$ cat src/rtl/legv8_hazard_unit.sv
`default_nettype none
//==============================================================================
// legv8_hazard_unit : stall/flush/forwarding control with a shadow EX/MEM/WB scoreboard
// Revision 1.0
//==============================================================================
module legv8_hazard_unit #(
   parameter int REG_ADDR_W = 5,
   parameter int ZERO_REG   = 31,
   parameter int FWD_EN     = 1,
   parameter int CNT_W      = 32
) (
   input  logic                  CLOCK,
   input  logic                  RESET,
   input  logic                  id_valid,
   input  logic [REG_ADDR_W-1:0] id_rs1,
   input  logic                  id_rs1_used,
   input  logic [REG_ADDR_W-1:0] id_rs2,
   input  logic                  id_rs2_used,
   input  logic [REG_ADDR_W-1:0] id_rd,
   input  logic                  id_reg_write,
   input  logic                  id_mem_read,
   input  logic                  branch_taken,
   output logic                  stall,
   output logic                  flush_ifid,
   output logic                  flush_idex,
   output logic                  flush_exmem,
   output logic [1:0]            fwd_a,
   output logic [1:0]            fwd_b,
   output logic                  id_byp_a,
   output logic                  id_byp_b,
   output logic [CNT_W-1:0]      stall_count,
   output logic [CNT_W-1:0]      flush_count
);

   localparam logic [REG_ADDR_W-1:0] c_ZERO_REG = REG_ADDR_W'(ZERO_REG);
   localparam logic [1:0]            c_SEL_RF   = 2'b00;
   localparam logic [1:0]            c_SEL_WB   = 2'b01;
   localparam logic [1:0]            c_SEL_MEM  = 2'b10;
   localparam logic [CNT_W-1:0]      c_CNT_MAX  = {CNT_W{1'b1}};

   logic                  r_exValid, r_exRs1Used, r_exRs2Used, r_exRegWrite, r_exMemRead;
   logic [REG_ADDR_W-1:0] r_exRd, r_exRs1, r_exRs2;
   logic                  r_memValid, r_memRegWrite;
   logic [REG_ADDR_W-1:0] r_memRd;
   logic                  r_wbValid, r_wbRegWrite;
   logic [REG_ADDR_W-1:0] r_wbRd;
   logic [CNT_W-1:0]      r_stallCount, r_flushCount;

   logic                  w_exHitId, w_memHitId, w_stallRaw;
   logic [1:0]            w_fwdA, w_fwdB;

   // True when a live producer writes a source the consumer actually reads (XZR excluded).
   function automatic logic writesReg(input logic valid, input logic regWrite,
                                      input logic [REG_ADDR_W-1:0] rd,
                                      input logic [REG_ADDR_W-1:0] r, input logic used);
      return used & valid & regWrite & (rd == r) & (r != c_ZERO_REG);
   endfunction

   always_ff @(posedge CLOCK) begin
      if (!RESET) begin
         r_exValid  <= 1'b0;
         r_memValid <= 1'b0;
         r_wbValid  <= 1'b0;
      end else begin
         r_wbValid  <= r_memValid;
         r_memValid <= r_exValid & ~branch_taken;
         r_exValid  <= id_valid & ~stall & ~branch_taken;
      end
   end

   always_ff @(posedge CLOCK) begin
      r_wbRd        <= r_memRd;
      r_wbRegWrite  <= r_memRegWrite;
      r_memRd       <= r_exRd;
      r_memRegWrite <= r_exRegWrite;
      r_exRd        <= id_rd;
      r_exRs1       <= id_rs1;
      r_exRs1Used   <= id_rs1_used;
      r_exRs2       <= id_rs2;
      r_exRs2Used   <= id_rs2_used;
      r_exRegWrite  <= id_reg_write;
      r_exMemRead   <= id_mem_read;
   end

   always_ff @(posedge CLOCK) begin
      if (!RESET) begin
         r_stallCount <= '0;
         r_flushCount <= '0;
      end else begin
         if (stall && (r_stallCount != c_CNT_MAX))
            r_stallCount <= r_stallCount + 1'b1;
         if (branch_taken && (r_flushCount != c_CNT_MAX))
            r_flushCount <= r_flushCount + 1'b1;
      end
   end

   assign w_exHitId  = id_valid &
                       (writesReg(r_exValid, r_exRegWrite, r_exRd, id_rs1, id_rs1_used) |
                        writesReg(r_exValid, r_exRegWrite, r_exRd, id_rs2, id_rs2_used));
   assign w_memHitId = id_valid &
                       (writesReg(r_memValid, r_memRegWrite, r_memRd, id_rs1, id_rs1_used) |
                        writesReg(r_memValid, r_memRegWrite, r_memRd, id_rs2, id_rs2_used));

   // Without forwarding every EX/MEM producer interlocks; WB is covered by the ID bypass.
   assign w_stallRaw = (FWD_EN != 0) ? (w_exHitId & r_exMemRead)
                                     : (w_exHitId | w_memHitId);

   // MEM is checked first: it holds the youngest producer.
   always_comb begin
      w_fwdA = c_SEL_RF;
      w_fwdB = c_SEL_RF;
      if (r_exValid) begin
         if (writesReg(r_memValid, r_memRegWrite, r_memRd, r_exRs1, r_exRs1Used))
            w_fwdA = c_SEL_MEM;
         else if (writesReg(r_wbValid, r_wbRegWrite, r_wbRd, r_exRs1, r_exRs1Used))
            w_fwdA = c_SEL_WB;
         if (writesReg(r_memValid, r_memRegWrite, r_memRd, r_exRs2, r_exRs2Used))
            w_fwdB = c_SEL_MEM;
         else if (writesReg(r_wbValid, r_wbRegWrite, r_wbRd, r_exRs2, r_exRs2Used))
            w_fwdB = c_SEL_WB;
      end
   end

   assign stall       = w_stallRaw & ~branch_taken;
   assign flush_ifid  = branch_taken;
   assign flush_idex  = branch_taken;
   assign flush_exmem = branch_taken;
   assign fwd_a       = (FWD_EN != 0) ? w_fwdA : c_SEL_RF;
   assign fwd_b       = (FWD_EN != 0) ? w_fwdB : c_SEL_RF;
   assign id_byp_a    = id_valid & writesReg(r_wbValid, r_wbRegWrite, r_wbRd, id_rs1, id_rs1_used);
   assign id_byp_b    = id_valid & writesReg(r_wbValid, r_wbRegWrite, r_wbRd, id_rs2, id_rs2_used);
   assign stall_count = r_stallCount;
   assign flush_count = r_flushCount;

endmodule
`default_nettype wire
$ cat config.mk
export PLATFORM = ihp-sg13g2
export DESIGN_NAME = legv8_hazard_unit
export DESIGN_NICKNAME = d
export VERILOG_FILES = /design/src/rtl/legv8_hazard_unit.sv
export SDC_FILE = /design/constraint.sdc
export NUM_CORES = 1
export LEC_CHECK = 0
export CELL_PAD_IN_SITES_DETAIL_PLACEMENT = 0
export CELL_PAD_IN_SITES_GLOBAL_PLACEMENT = 1
export CORE_MARGIN = 20
export CORE_UTILIZATION = 45
export CTS_CLUSTER_DIAMETER = 40
export DETAILED_ROUTE_END_ITERATION = 8
export DONT_BUFFER_PORTS = 1
export PLACE_DENSITY = 0.75
export SLEW_MARGIN = 25
export SYNTH_ARGS = -nofsm -noshare
export SYNTH_HDL_FRONTEND = slang
export SYNTH_SLANG_ARGS = --single-unit
$ cat constraint.sdc
create_clock -name CLOCK -period 1.4 [get_ports CLOCK]
set_input_delay 0.07 -clock CLOCK [delete_from_list [all_inputs] [get_ports CLOCK]]
set_output_delay 0.07 -clock CLOCK [all_outputs]
set_load 0.01 [all_outputs]
Yosys cells after proc, flatten, opt, wreduce, memory -nomap -nowiden --
Index checks and enable logic that the tools add are counted.
Storage, ports and cells: word-level logic and storage cells 83, bits in registers 98
Cells by class: mux-type cells 6, eq/ne operators 14, reduce and logical (&&, ||, !) cells 2, bitwise operators 43, add/subtract/negate cells 2
Operator list (count):
- 32-bit by 1-bit adder with 32-bit output, second input constant | 2
- 32-bit != test, second input constant | 2
- 1-bit bitwise AND | 40
- 5-bit equality test | 8
- 5-bit != test, second input constant | 4
- 2-bit 2-to-1 mux | 4
- 1-bit logical AND | 2
- 1-bit 2-to-1 mux | 2
- 1-bit NOT | 2
- 1-bit bitwise OR | 1

Depth between registers and ports, before layout --
Gate-level depths: netlist of the first run.
depth in word-level cells 11, mapped depth 10, gate-level depth less buffers 7

Least setup slack after synthesis of the first run --
No wires, ideal clock.
path kind reg2reg, from register r_stallCount[1] (netlist: stall_count[1]), to register r_stallCount[20] (netlist: stall_count[20]), cell stages (with the launch flop) 8, required time 1.278 ns, period minus slack after synthesis 1.480 ns, slack -0.080 ns, arrival 1.358 ns, path buffers 2, cells stage by stage dfrbpq_1 > and4_1 > buf_8 > nand4_1 > or4_1 > buf_8 > nor4_1 > mux2_1
On the way: cells in the longest elaborated chain, start to end 2, elaborated cells between the ends (all ways) 3, those cells by class add/sub (1); eq/ne (1); reduce/logical (1)
Ends and longest elaborated chain:
- from (decl) | RTL line 47 | logic [CNT_W-1:0] r_stallCount, r_flushCount;
- from (signal assigned) | RTL line 91 | r_stallCount <= r_stallCount + 1'b1;
- branches (longest 2 deep; another with 32-bit by 1-bit adder with 32-bit output)
Several ways; the timed one is not identified. A chain may end at the register's enable or synchronous reset.

Worst setup path after layout of the first run --
from register r_stallCount[10] (netlist: stall_count[10]), to register r_stallCount[21] (netlist: stall_count[21])
Same word-level chain as after synthesis.

==> results of run 1 <==
[layout make-up]
| cell class | instances | area [um^2] | area share |
|---|---|---|---|
| tie | 98 | 711 | 0.0600 |
| clock buffer | 17 | 749 | 0.0632 |
| multi-input combinational | 355 | 4100 | 0.346 |
| sequential | 98 | 4820 | 0.406 |
| inverter | 14 | 81.6 | 0.00689 |
| timing repair buffer | 138 | 1320 | 0.111 |
| clock inverter | 14 | 76.2 | 0.00643 |
[power groups by stage]
stage | registers [mW] | clock network (mW) | logic (mW)
final | 3.85 | 2.59 | 0.197
after global placement | 3.88 | 0 | 0.135
after global routing | 3.85 | 2.75 | 0.220
after CTS | 3.85 | 2.66 | 0.190
after floorplan | 3.87 | 0 | 0.117
after detailed placement | 3.88 | 0 | 0.138
[worst min-delay path by stage]
stage                                       end  slack (ns)
CTS                 flush_count[9]$_SDFFE_PN0P_        0.02
detailed placement          r_exMemRead$_DFF_P_        0.10
global route        flush_count[9]$_SDFFE_PN0P_        0.05
floorplan                   r_exMemRead$_DFF_P_        0.10
finish              flush_count[9]$_SDFFE_PN0P_        0.02
global placement              r_exRd[2]$_DFF_P_        0.10
[state kept, by name (all words and copies together) (netlist names)]
signal	cells
flush_count	32
r_exMemRead	1
r_exRd	5
r_exRegWrite	1
r_exRs1	5
r_exRs1Used	1
r_exRs2	5
r_exRs2Used	1
r_exValid	1
r_memRd	5
r_memRegWrite	1
r_memValid	1
r_wbRd	5
r_wbRegWrite	1
r_wbValid	1
stall_count	32
[tightest hold or removal path: stages]
cell and delay [ns]:
and4_1 0.09, o21ai_1 0.09, nor2_1 0.03
[metrics by stage]
| stage | setup WS, ns | instance area [um^2] |
|---|---|---|
| after floorplan | 0.00932 | 9790 |
| after global placement | -0.0269 | 10300 |
| after detailed placement | -0.0767 | 10300 |
| after CTS | -0.0241 | 11600 |
| after global routing | -0.125 | 11900 |
| final | -0.0459 | 11900 |
[placed cells by master, fill, tap and decap left out, types with 22 or more instances in the layout]
| cell type | instances |
|---|---|
| buf_1 | 100 |
| tiehi | 98 |
| dfrbpq_1 | 90 |
| nor2_1 | 53 |
| xor2_1 | 37 |
| xnor2_1 | 32 |
| inv_1 | 27 |
| nand3_1 | 26 |
| nand4_1 | 23 |
| dlygate4sd3_1 | 23 |
| nand2_1 | 22 |
| and2_1 | 22 |
[metal layers]
| metal | GRT usage | part of all wire |
|---|---|---|
| Metal5 | 0 | 0 |
| Metal4 | 0 | 0.011 |
| Metal3 | 0.111 | 0.41 |
| Metal2 | 0.197 | 0.58 |
[kinds of logic after synthesis]
logic type / count (synthesis) / share of synthesized area
simple gates: 241 / 0.263
mux: 12 / 0.0241
flops: 98 / 0.531
buf+inv: 36 / 0.0349
xor+xnor: 69 / 0.111
compound gates: 33 / 0.0351
other cells: 1 / 0.000803
[timing repair]
action,4_1_cts,5_1_grt
setup buffers,6,11
hold buffers,23,0
cloned,0,0
gates resized for setup,16,19
endpoints found under the setup margin,34,41
hold endpoints to repair,44,0
pin swaps,8,15
==> results by group, run 1 <==
Routing
  – Wl on Metal2: 10,600 um
  – WL final: around 18,000 um
  – Wire per inst: approximately 25 um
  – DRC: 0
  – Metal3 routed WL: approximately 7400 um
  – DR vias/cell: 5.46
  – Via Count: approximately 4k
  – Initial DRC count: approximately 130
  – Metal4 routed WL: just over 200 um
  – 1st-pass router iterations: 4
  – Post-DRT Antenna Nets: 0

STA
  – RSZ-0062 raised after global routing: true
  – Clock Skew: between 0.007 and 0.008 ns
  – Pins over their fanout limit: 1
  – Endpoints failing setup: 13
  – Hold Vio Cnt, Final: 0
  – Actual slew at the worst max-slew pin: 0.346 ns
  – Post-route minimum period: about 1.4 ns
  – Setup_tns: -0.206 ns
  – Final Hold Slack: 0.0228 ns
  – Final Slew Violations: 0
  – Slew HR: 0.862
  – PnR worst setup slack: -0.0459 ns
  – Final Cycle Share: 1.03
  – Fmax: around 690 MHz

Global routing
  – Largest net degree at the start of global routing: 17
  – Grt ovf: 0
  – Number of global-route vias before repair: a little over 4k
  – Initial antenna violation count: 0
  – Gr usage total: 0.0744
  – Global-route wire length before repair: ~28,000 um

Cells and area
  – Layout cell share with drive strength beyond 1: 0.0940
  – Ant. Diodes: 0
  – Final core utilization: 0.615
  – Final net count: between 700 and 800
  – Final non-filler cell total: 734
  – Fill cells: roughly 1,000
  – Area Growth Syn to Fin: 31.1%

Placed design
  – Gpl congestion: 0.501
  – Dpl cells: 660
  – Number of buffers added on ports: 0
  – Post-DP HPWL: 13,800 um

Power
  – Switching share of total power: 0.149
  – Internal cell power: approximately 5.6 mW
  – Ratio of total power to cell area: between 500 and 600 nW/um^2
  – Worst vdd ir: 6.44 mV
  – Sequential Power Share: 0.580
  – Clock power share: 0.390
  – P_sw: just under 1 mW
  – Pleak: between 500 and 600 nW
  – Combinational power share: 0.030
  – Overall Power: 6.63 mW

CTS
  – Clock slew at reported path FFs: approximately 0.030 ns
  – CTS Buf Count: 17
  – Root Buffer: buf_8
  – CTS H-tree lvls: 4
  – Clk sinks: between 90 and 100
  – Worst-Skew Late Latency: 0.30 ns
  – CTS tree: built
  – Max Root-Sink Buffers: 2

Synthesis
  – Synthesized cell area: between 9000 and 10,000 um^2
  – Synth top cells by count: dfrbpq_1 (98), nor2_1 (53), xor2_1 (37), xnor2_1 (32), nand3_1 (26)
  – Largest area contributor in the netlist: dfrbpq_1
  – Distinct cell type count after synthesis: 34
  – Yosys warns: 1
  – Main synth FF type: dfrbpq_1
  – Flop and latch count out of synthesis: slightly below 100
  – Cells after Synth: just under 500
  – Post-synth top area share: 0.531
  – Most common cell in the synthesized netlist: dfrbpq_1
  – Largest cells by area after synthesis: dfrbpq_1 (53%), xor2_1 (5.9%), xnor2_1 (5.1%)
  – Post-synthesis average cell area: 18.5 um^2
  – Post-synthesis sequential area ratio: 0.531

Critical path
  – Cell family with most CP delay: simple AND/OR/NAND/NOR gates
  – Critical path endpoint category: flop
  – Slowest CP cell: or4_1
  – Startpoint Class: flop
  – Worst Path Arrival: 1.62 ns
  – Worst r2r src: stall_count[10]$_SDFFE_PN0P_
  – CP max stage delay: 0.30 ns
  – Crit path depth: 7
  – Register-to-Register Setup Slack: -0.05 ns
  – CP bufs+invs: 2
  – Critical-path cell list: and4_1 -> nand4_1 -> buf_2 -> or4_1 -> buf_8 -> nor4_2 -> mux2_1
  – Crit path to: stall_count[21]$_SDFFE_PN0P_
  – R2R Path End: stall_count[21]$_SDFFE_PN0P_
  – Reg2reg path depth: 7
  – WS Path Type: reg2reg
  – Critical path data required time: 1.58 ns
  – Critical Path Start: stall_count[10]$_SDFFE_PN0P_
  – Crit Path Max Fanout: 4

Status
  – Run status: complete, but fails checks
  – Violated checks: fanout limit, setup timing

Floorplan
  – Num ports: 97
  – Core ar.: slightly below 20,000 um^2
  – Rows: 36
  – DIE HEIGHT: approximately 180 um
  – Die X: approximately 180 um
  – Initial core utilization: 0.469
  – Die footprint: approximately 33,000 um^2
  – # Taps: 0

Min path
  – Hold Startpoint: branch_taken
  – Hold Crit Depth: 3
  – Hold Path Class: in2reg

Run
  – Max-cap viol count: 0
Note: power is estimated with default switching activity, not from simulation.
==> run 2: changes to the inputs <==
--- a/config.mk
+++ b/config.mk
@@ -5,14 +5,15 @@
 export SDC_FILE = /design/constraint.sdc
 export NUM_CORES = 1
 export LEC_CHECK = 0
+export CAP_MARGIN = 30
 export CELL_PAD_IN_SITES_DETAIL_PLACEMENT = 0
 export CELL_PAD_IN_SITES_GLOBAL_PLACEMENT = 1
 export CORE_MARGIN = 20
-export CORE_UTILIZATION = 45
+export CORE_UTILIZATION = 35
 export CTS_CLUSTER_DIAMETER = 40
 export DETAILED_ROUTE_END_ITERATION = 8
 export DONT_BUFFER_PORTS = 1
-export PLACE_DENSITY = 0.75
+export PLACE_DENSITY = 0.6
 export SLEW_MARGIN = 25
 export SYNTH_ARGS = -nofsm -noshare
 export SYNTH_HDL_FRONTEND = slang
==> run 2 against run 1 <==
  * The flow still finishes with violations (fanout limit, setup timing)
  * Routed wire length is 11% higher
  * Sequential share of layout area is 1.5 points lower
  * Flip-flop and latch count stayed put
  * Sequential power hardly changed
==> results by group, run 2 (synthesized netlist as in run 1, its figures left out) <==
Min path
  – Hold Startpoint: RESET
  – Hold Path Class: in2reg

Critical path
  – Critical-path cell list: xor2_1 -> nor4_2 -> a22oi_1 -> buf_1 -> or4_1 -> buf_8 -> buf_8 -> nor4_2 -> mux2_1
  – CP max stage delay: around 0.20 ns
  – WS Path Type: reg2reg
  – CP bufs+invs: 3
  – Worst r2r src: r_exRd[0]$_DFF_P_
  – Critical path endpoint category: flop
  – Startpoint Class: flop
  – Slowest CP cell: dfrbpq_2
  – Crit Path Max Fanout: 5
  – Worst Path Arrival: about 1.7 ns
  – Cell family with most CP delay: simple AND/OR/NAND/NOR gates
  – Critical path data required time: roughly 1.6 ns
  – Critical Path Start: r_exRd[0]$_DFF_P_

Global routing
  – Gr usage total: 0.0668
  – Initial antenna violation count: 1
  – Grt ovf: 0
  – Global-route wire length before repair: about 30,000 um
  – Largest net degree at the start of global routing: 17
  – Number of global-route vias before repair: 4,057

Floorplan
  – # Taps: 0
  – Core ar.: 24,800 um^2
  – Initial core utilization: 0.364
  – DIE HEIGHT: approximately 200 um
  – Die X: roughly 200 um
  – Num ports: slightly below 100
  – Die footprint: around 40,000 um^2
  – Rows: just over 40

Placed design
  – Dpl cells: 670
  – Dpl ws: -0.247 ns
  – Number of buffers added on ports: 0
  – Post-DP HPWL: roughly 15,000 um
  – Gpl congestion: roughly 0.50

Power
  – Ratio of total power to cell area: roughly 540 nW/um^2
  – Worst vdd ir: ~15 mV
  – Overall Power: 6.68 mW
  – Pleak: 849 nW

Cells and area
  – Area of the multi-input gates: roughly 4100 um^2
  – Commonest non-fill, non-tap cell in the layout: buf_1
  – Ant. Diodes: 0
  – Area Growth Syn to Fin: 36.1%
  – Layout cell share with drive strength beyond 1: 0.125
  – Fill cells: around 1.5k
  – Register area: slightly below 5000 um^2
  – Final non-filler cell total: roughly 760
  – Final net count: approximately 770
  – Most frequent cells in the layout: buf_1 (107), tiehi (98), dfrbpq_1 (88), nor2_1 (52), xor2_1 (37)

CTS
  – CTS Buf Count: 17
  – CTS tree: built
  – Worst-Skew Late Latency: roughly 0.3 ns
  – Max Root-Sink Buffers: 2
  – Clock slew at reported path FFs: around 0.030 ns
  – CTS H-tree lvls: 4
  – Root Buffer: buf_8
  – Clk sinks: 98

STA
  – Actual slew at the worst max-slew pin: around 0.32 ns
  – PnR worst setup slack: -0.117 ns
  – Clock Skew: about 0.0033 ns
  – Final Slew Violations: 0
  – Fmax: around 660 MHz
  – Endpoints failing setup: 21
  – Final Cycle Share: 1.08
  – Slew HR: 0.873
  – RSZ-0062 raised after global routing: true
  – Post-route minimum period: about 1.5 ns
  – Hold Vio Cnt, Final: 0
  – Pins over their fanout limit: 1

Routing
  – Via Count: between 4k and 5k
  – WL final: approximately 20,000 um
  – Post-DRT Antenna Nets: 0
  – Initial DRC count: roughly 160
  – DRC: 0
  – DR vias/cell: between 5 and 6
  – Wire per inst: between 20 and 30 um
  – 1st-pass router iterations: 4

Run
  – Max-cap viol count: 0

Status
  – Violated checks: fanout limit, setup timing
  – Run status: complete, but fails checks
[run 2: cell count changes in the layout (fill, tap and decap cells not counted), sizes merged]
cell         before  now
buf             132  154
dlygate4sd3      23   22
[run 2: per-layer routing]
metal | vias to the layer above | routed length, um | track usage | share of wire
Metal5 | - | 0 | 0 | 0
Metal4 | 0 | 297 | 0 | 0.015
Metal3 | 57 | 8330 | 0.0998 | 0.41
Metal2 | 1840 | 11600 | 0.175 | 0.57
Metal1 | 2212 | - | - | -
[run 2: worst paths after layout]
check | to | slack (ns) | depth (start not counted)
setup / recovery | stall_count[21]$_SDFFE_PN0P_ | -0.12 | 9
setup reg to reg | stall_count[21]$_SDFFE_PN0P_ | -0.12 | 9
hold / removal | flush_count[6]$_SDFFE_PN0P_ | 0.007 | 2
hold reg to reg | r_wbRegWrite$_DFF_P_ | 0.20 | 0
[run 2: cell type report]
cell class	count	share of cell area
timing repair buffer	159	0.140
sequential	98	0.392
multi-input combinational	355	0.336
inverter	14	0.00664
tie	98	0.0578
clock inverter	14	0.00619
clock buffer	17	0.0609
[run 2: through the flow]
step,hold slack (ns),setup TNS (ns),utilization,cell area (um^2)
floorplan,0.102,0,-,9790
global placement,0.103,-4.46,0.417,10400
detailed placement,0.102,-4.58,0.417,10400
CTS,0.0138,-2.01,0.474,11800
global route,0.0314,-4.77,0.495,12300
finish,0.00734,-1.57,0.495,12300
[run 2: report_power, final]
group	total, mW	internal, mW	switching, mW
Combinational	0.201	0.0934	0.107
Clock	2.62	1.74	0.883
Sequential	3.85	3.82	0.0357
[run 2: timing repair]
| action | in CTS | in global routing |
|---|---|---|
| endpoints found under the setup margin | 35 | 43 |
| pin swaps | 8 | 28 |
| hold endpoints to repair | 44 | 0 |
| resized for setup | 24 | 47 |
| setup buffers | 6 | 22 |
| hold buffers | 22 | 0 |
==> run 3: changes to the inputs <==
--- a/config.mk
+++ b/config.mk
@@ -13,7 +13,7 @@
 export CTS_CLUSTER_DIAMETER = 40
 export DETAILED_ROUTE_END_ITERATION = 8
 export DONT_BUFFER_PORTS = 1
-export PLACE_DENSITY = 0.6
+export PLACE_DENSITY = 0.64
 export SLEW_MARGIN = 25
 export SYNTH_ARGS = -nofsm -noshare
 export SYNTH_HDL_FRONTEND = slang
==> run 3 against run 2 <==
  * The flow still finishes with violations (fanout limit, setup timing)
  * Worst setup slack better by 0.10 ns
  * Hold slack better by 0.011 ns
  * Via count is 3.5% lower
  * Sequential power hardly changed
  * Clock power hardly changed
  * Die area stayed put
  * Sequential share of layout area is 1.2 points higher
  * Total power is 0.34% lower
  * Flip-flop and latch count stayed put
  * Register-to-register slack better by 0.10 ns
  * Non-clock buffer count is 20 lower
  * Maximum frequency is 7.3% higher
  * Largest cell class unchanged
==> results by group, run 3 (synthesized netlist as in run 1, its figures left out) <==
Status
  – Run status: complete, but fails checks
  – Violated checks: fanout limit, setup timing

Global routing
  – Largest net degree at the start of global routing: 17
  – Initial antenna violation count: 0
  – Global-route wire length before repair: ~28,000 um
  – Gr usage total: 0.0638
  – Number of global-route vias before repair: approximately 4.0k
  – Grt ovf: 0

Placed design
  – Post-DP HPWL: ~15,000 um
  – Gpl congestion: around 0.5
  – Dpl ws: -0.0868 ns
  – Dpl cell area: approximately 10,000 um^2
  – Number of buffers added on ports: 0

CTS
  – CTS tree: built
  – Worst-Skew Late Latency: approximately 0.30 ns
  – Clk sinks: about 100
  – CTS H-tree lvls: 4
  – Clock slew at reported path FFs: around 0.030 ns
  – Max Root-Sink Buffers: 2
  – Root Buffer: buf_8
  – CTS Buf Count: 17

Routing
  – Initial DRC count: roughly 180
  – DR vias/cell: around 5.4
  – WL final: 19,200 um
  – DRC: 0
  – 1st-pass router iterations: 4
  – Wire per inst: 26.1 um
  – Post-DRT Antenna Nets: 0
  – Via Count: between 3k and 4k

STA
  – RSZ-0062 raised after global routing: true
  – Clock Skew: between 0.002 and 0.0025 ns
  – Endpoints failing setup: 3
  – Final Slew Violations: 0
  – PnR worst setup slack: -0.0139 ns
  – Fmax: between 700 and 800 MHz
  – Slew HR: 0.879
  – Actual slew at the worst max-slew pin: roughly 0.30 ns
  – Post-route minimum period: roughly 1.4 ns
  – Pins over their fanout limit: 1
  – Hold Vio Cnt, Final: 0
  – Final Cycle Share: 1.01

Critical path
  – Critical path endpoint category: flop
  – Worst Path Arrival: ~1.6 ns
  – Startpoint Class: flop
  – Crit Path Max Fanout: 3
  – WS Path Type: reg2reg
  – Reg2reg path depth: 8
  – Critical path data required time: between 1.5 and 2 ns

Cells and area
  – Ant. Diodes: 0
  – Final net count: approximately 750
  – Area Growth Syn to Fin: 32.1%
  – Commonest non-fill, non-tap cell in the layout: tiehi
  – Most frequent cells in the layout: tiehi (98), buf_1 (94), dfrbpq_1 (90), nor2_1 (52), xor2_1 (37)
  – Layout cell share with drive strength beyond 1: 0.110
  – Fin area: between 10,000 and 15,000 um^2

Power
  – Sequential Power Share: 0.578
  – P_sw: 1.01 mW
  – Worst vdd ir: 4.36 mV
  – Pleak: between 800 and 900 nW
  – Switching share of total power: 0.152
  – Combinational power share: 0.030
  – Internal cell power: between 5 and 6 mW
  – Ratio of total power to cell area: 557 nW/um^2
  – Clock power share: 0.392

Floorplan
  – Die X: 201 um
  – Die footprint: 40,300 um^2
  – Num ports: 97
  – DIE HEIGHT: between 200 and 250 um
  – Core ar.: around 25,000 um^2
  – Rows: 41
  – Initial core utilization: 0.364
  – # Taps: 0

Run
  – Max-cap viol count: 0

Min path
  – Hold Crit Depth: 3
  – Hold Path Class: in2reg
run 3: power by group through the flow:
stage | Clock [mW] | Combinational, mW | Sequential, mW
floorplan | 0 | 0.117 | 3.87
global placement | 0 | 0.138 | 3.88
detailed placement | 0 | 0.141 | 3.88
CTS | 2.68 | 0.192 | 3.85
global route | 2.79 | 0.222 | 3.85
finish | 2.61 | 0.197 | 3.85
run 3: metal layers:
layer / vias to the layer above / routed length (um) / global-route usage
Metal5: - / 0 / 0
Metal4: 0 / 188 / 0.000776
Metal3: 42 / 8150 / 0.0981
Metal2: 1747 / 10900 / 0.163
Metal1: 2176 / - / -
run 3: repair_timing:
item	CTS	global route
setup buffers	3	10
hold buffers	22	0
setup endpoints to repair	18	46
cloned	0	0
pin swaps	5	21
hold endpoints to repair	44	0
resized for setup	14	31
run 3: cell type report:
cell class | count | area [um^2]
clock inverter | 14 | 76.2
timing repair buffer | 139 | 1400
tie | 98 | 711
clock buffer | 17 | 749
multi-input combinational | 355 | 4110
fill | 1478 | 12900
sequential | 98 | 4820
inverter | 14 | 81.6
run 3: critical path: stages, from the launching register on:
cell	delay, ns
dfrbpq_2	0.19
xor2_1	0.11
nor4_2	0.16
a22oi_1	0.10
buf_2	0.11
or4_1	0.21
buf_2	0.12
nor4_2	0.11
mux2_1	0.19
run 3: final timing paths:
check                         from                      endpoint  slack (ns)
max              r_exRd[4]$_DFF_P_  stall_count[23]$_SDFFE_PN0P_       -0.01
min                   branch_taken   flush_count[9]$_SDFFE_PN0P_        0.02
max reg2reg      r_exRd[4]$_DFF_P_  stall_count[23]$_SDFFE_PN0P_       -0.01
min reg2reg  r_memRegWrite$_DFF_P_          r_wbRegWrite$_DFF_P_        0.21
run 3: through the flow:
stage          hold slack [ns]  setup TNS, ns  cells  utilization  power (mW)
4_1_cts                 0.0176        -0.0207    722        0.469        6.72
3_5_place_dp             0.103         -0.737    666        0.416        4.02
6_report                0.0184        -0.0254    735        0.481        6.65
2_1_floorplan            0.102              0    587            -        3.99
3_3_place_gp             0.103        -0.0620    666        0.416        4.02
5_1_grt                0.00195          -1.77    735        0.481        6.86
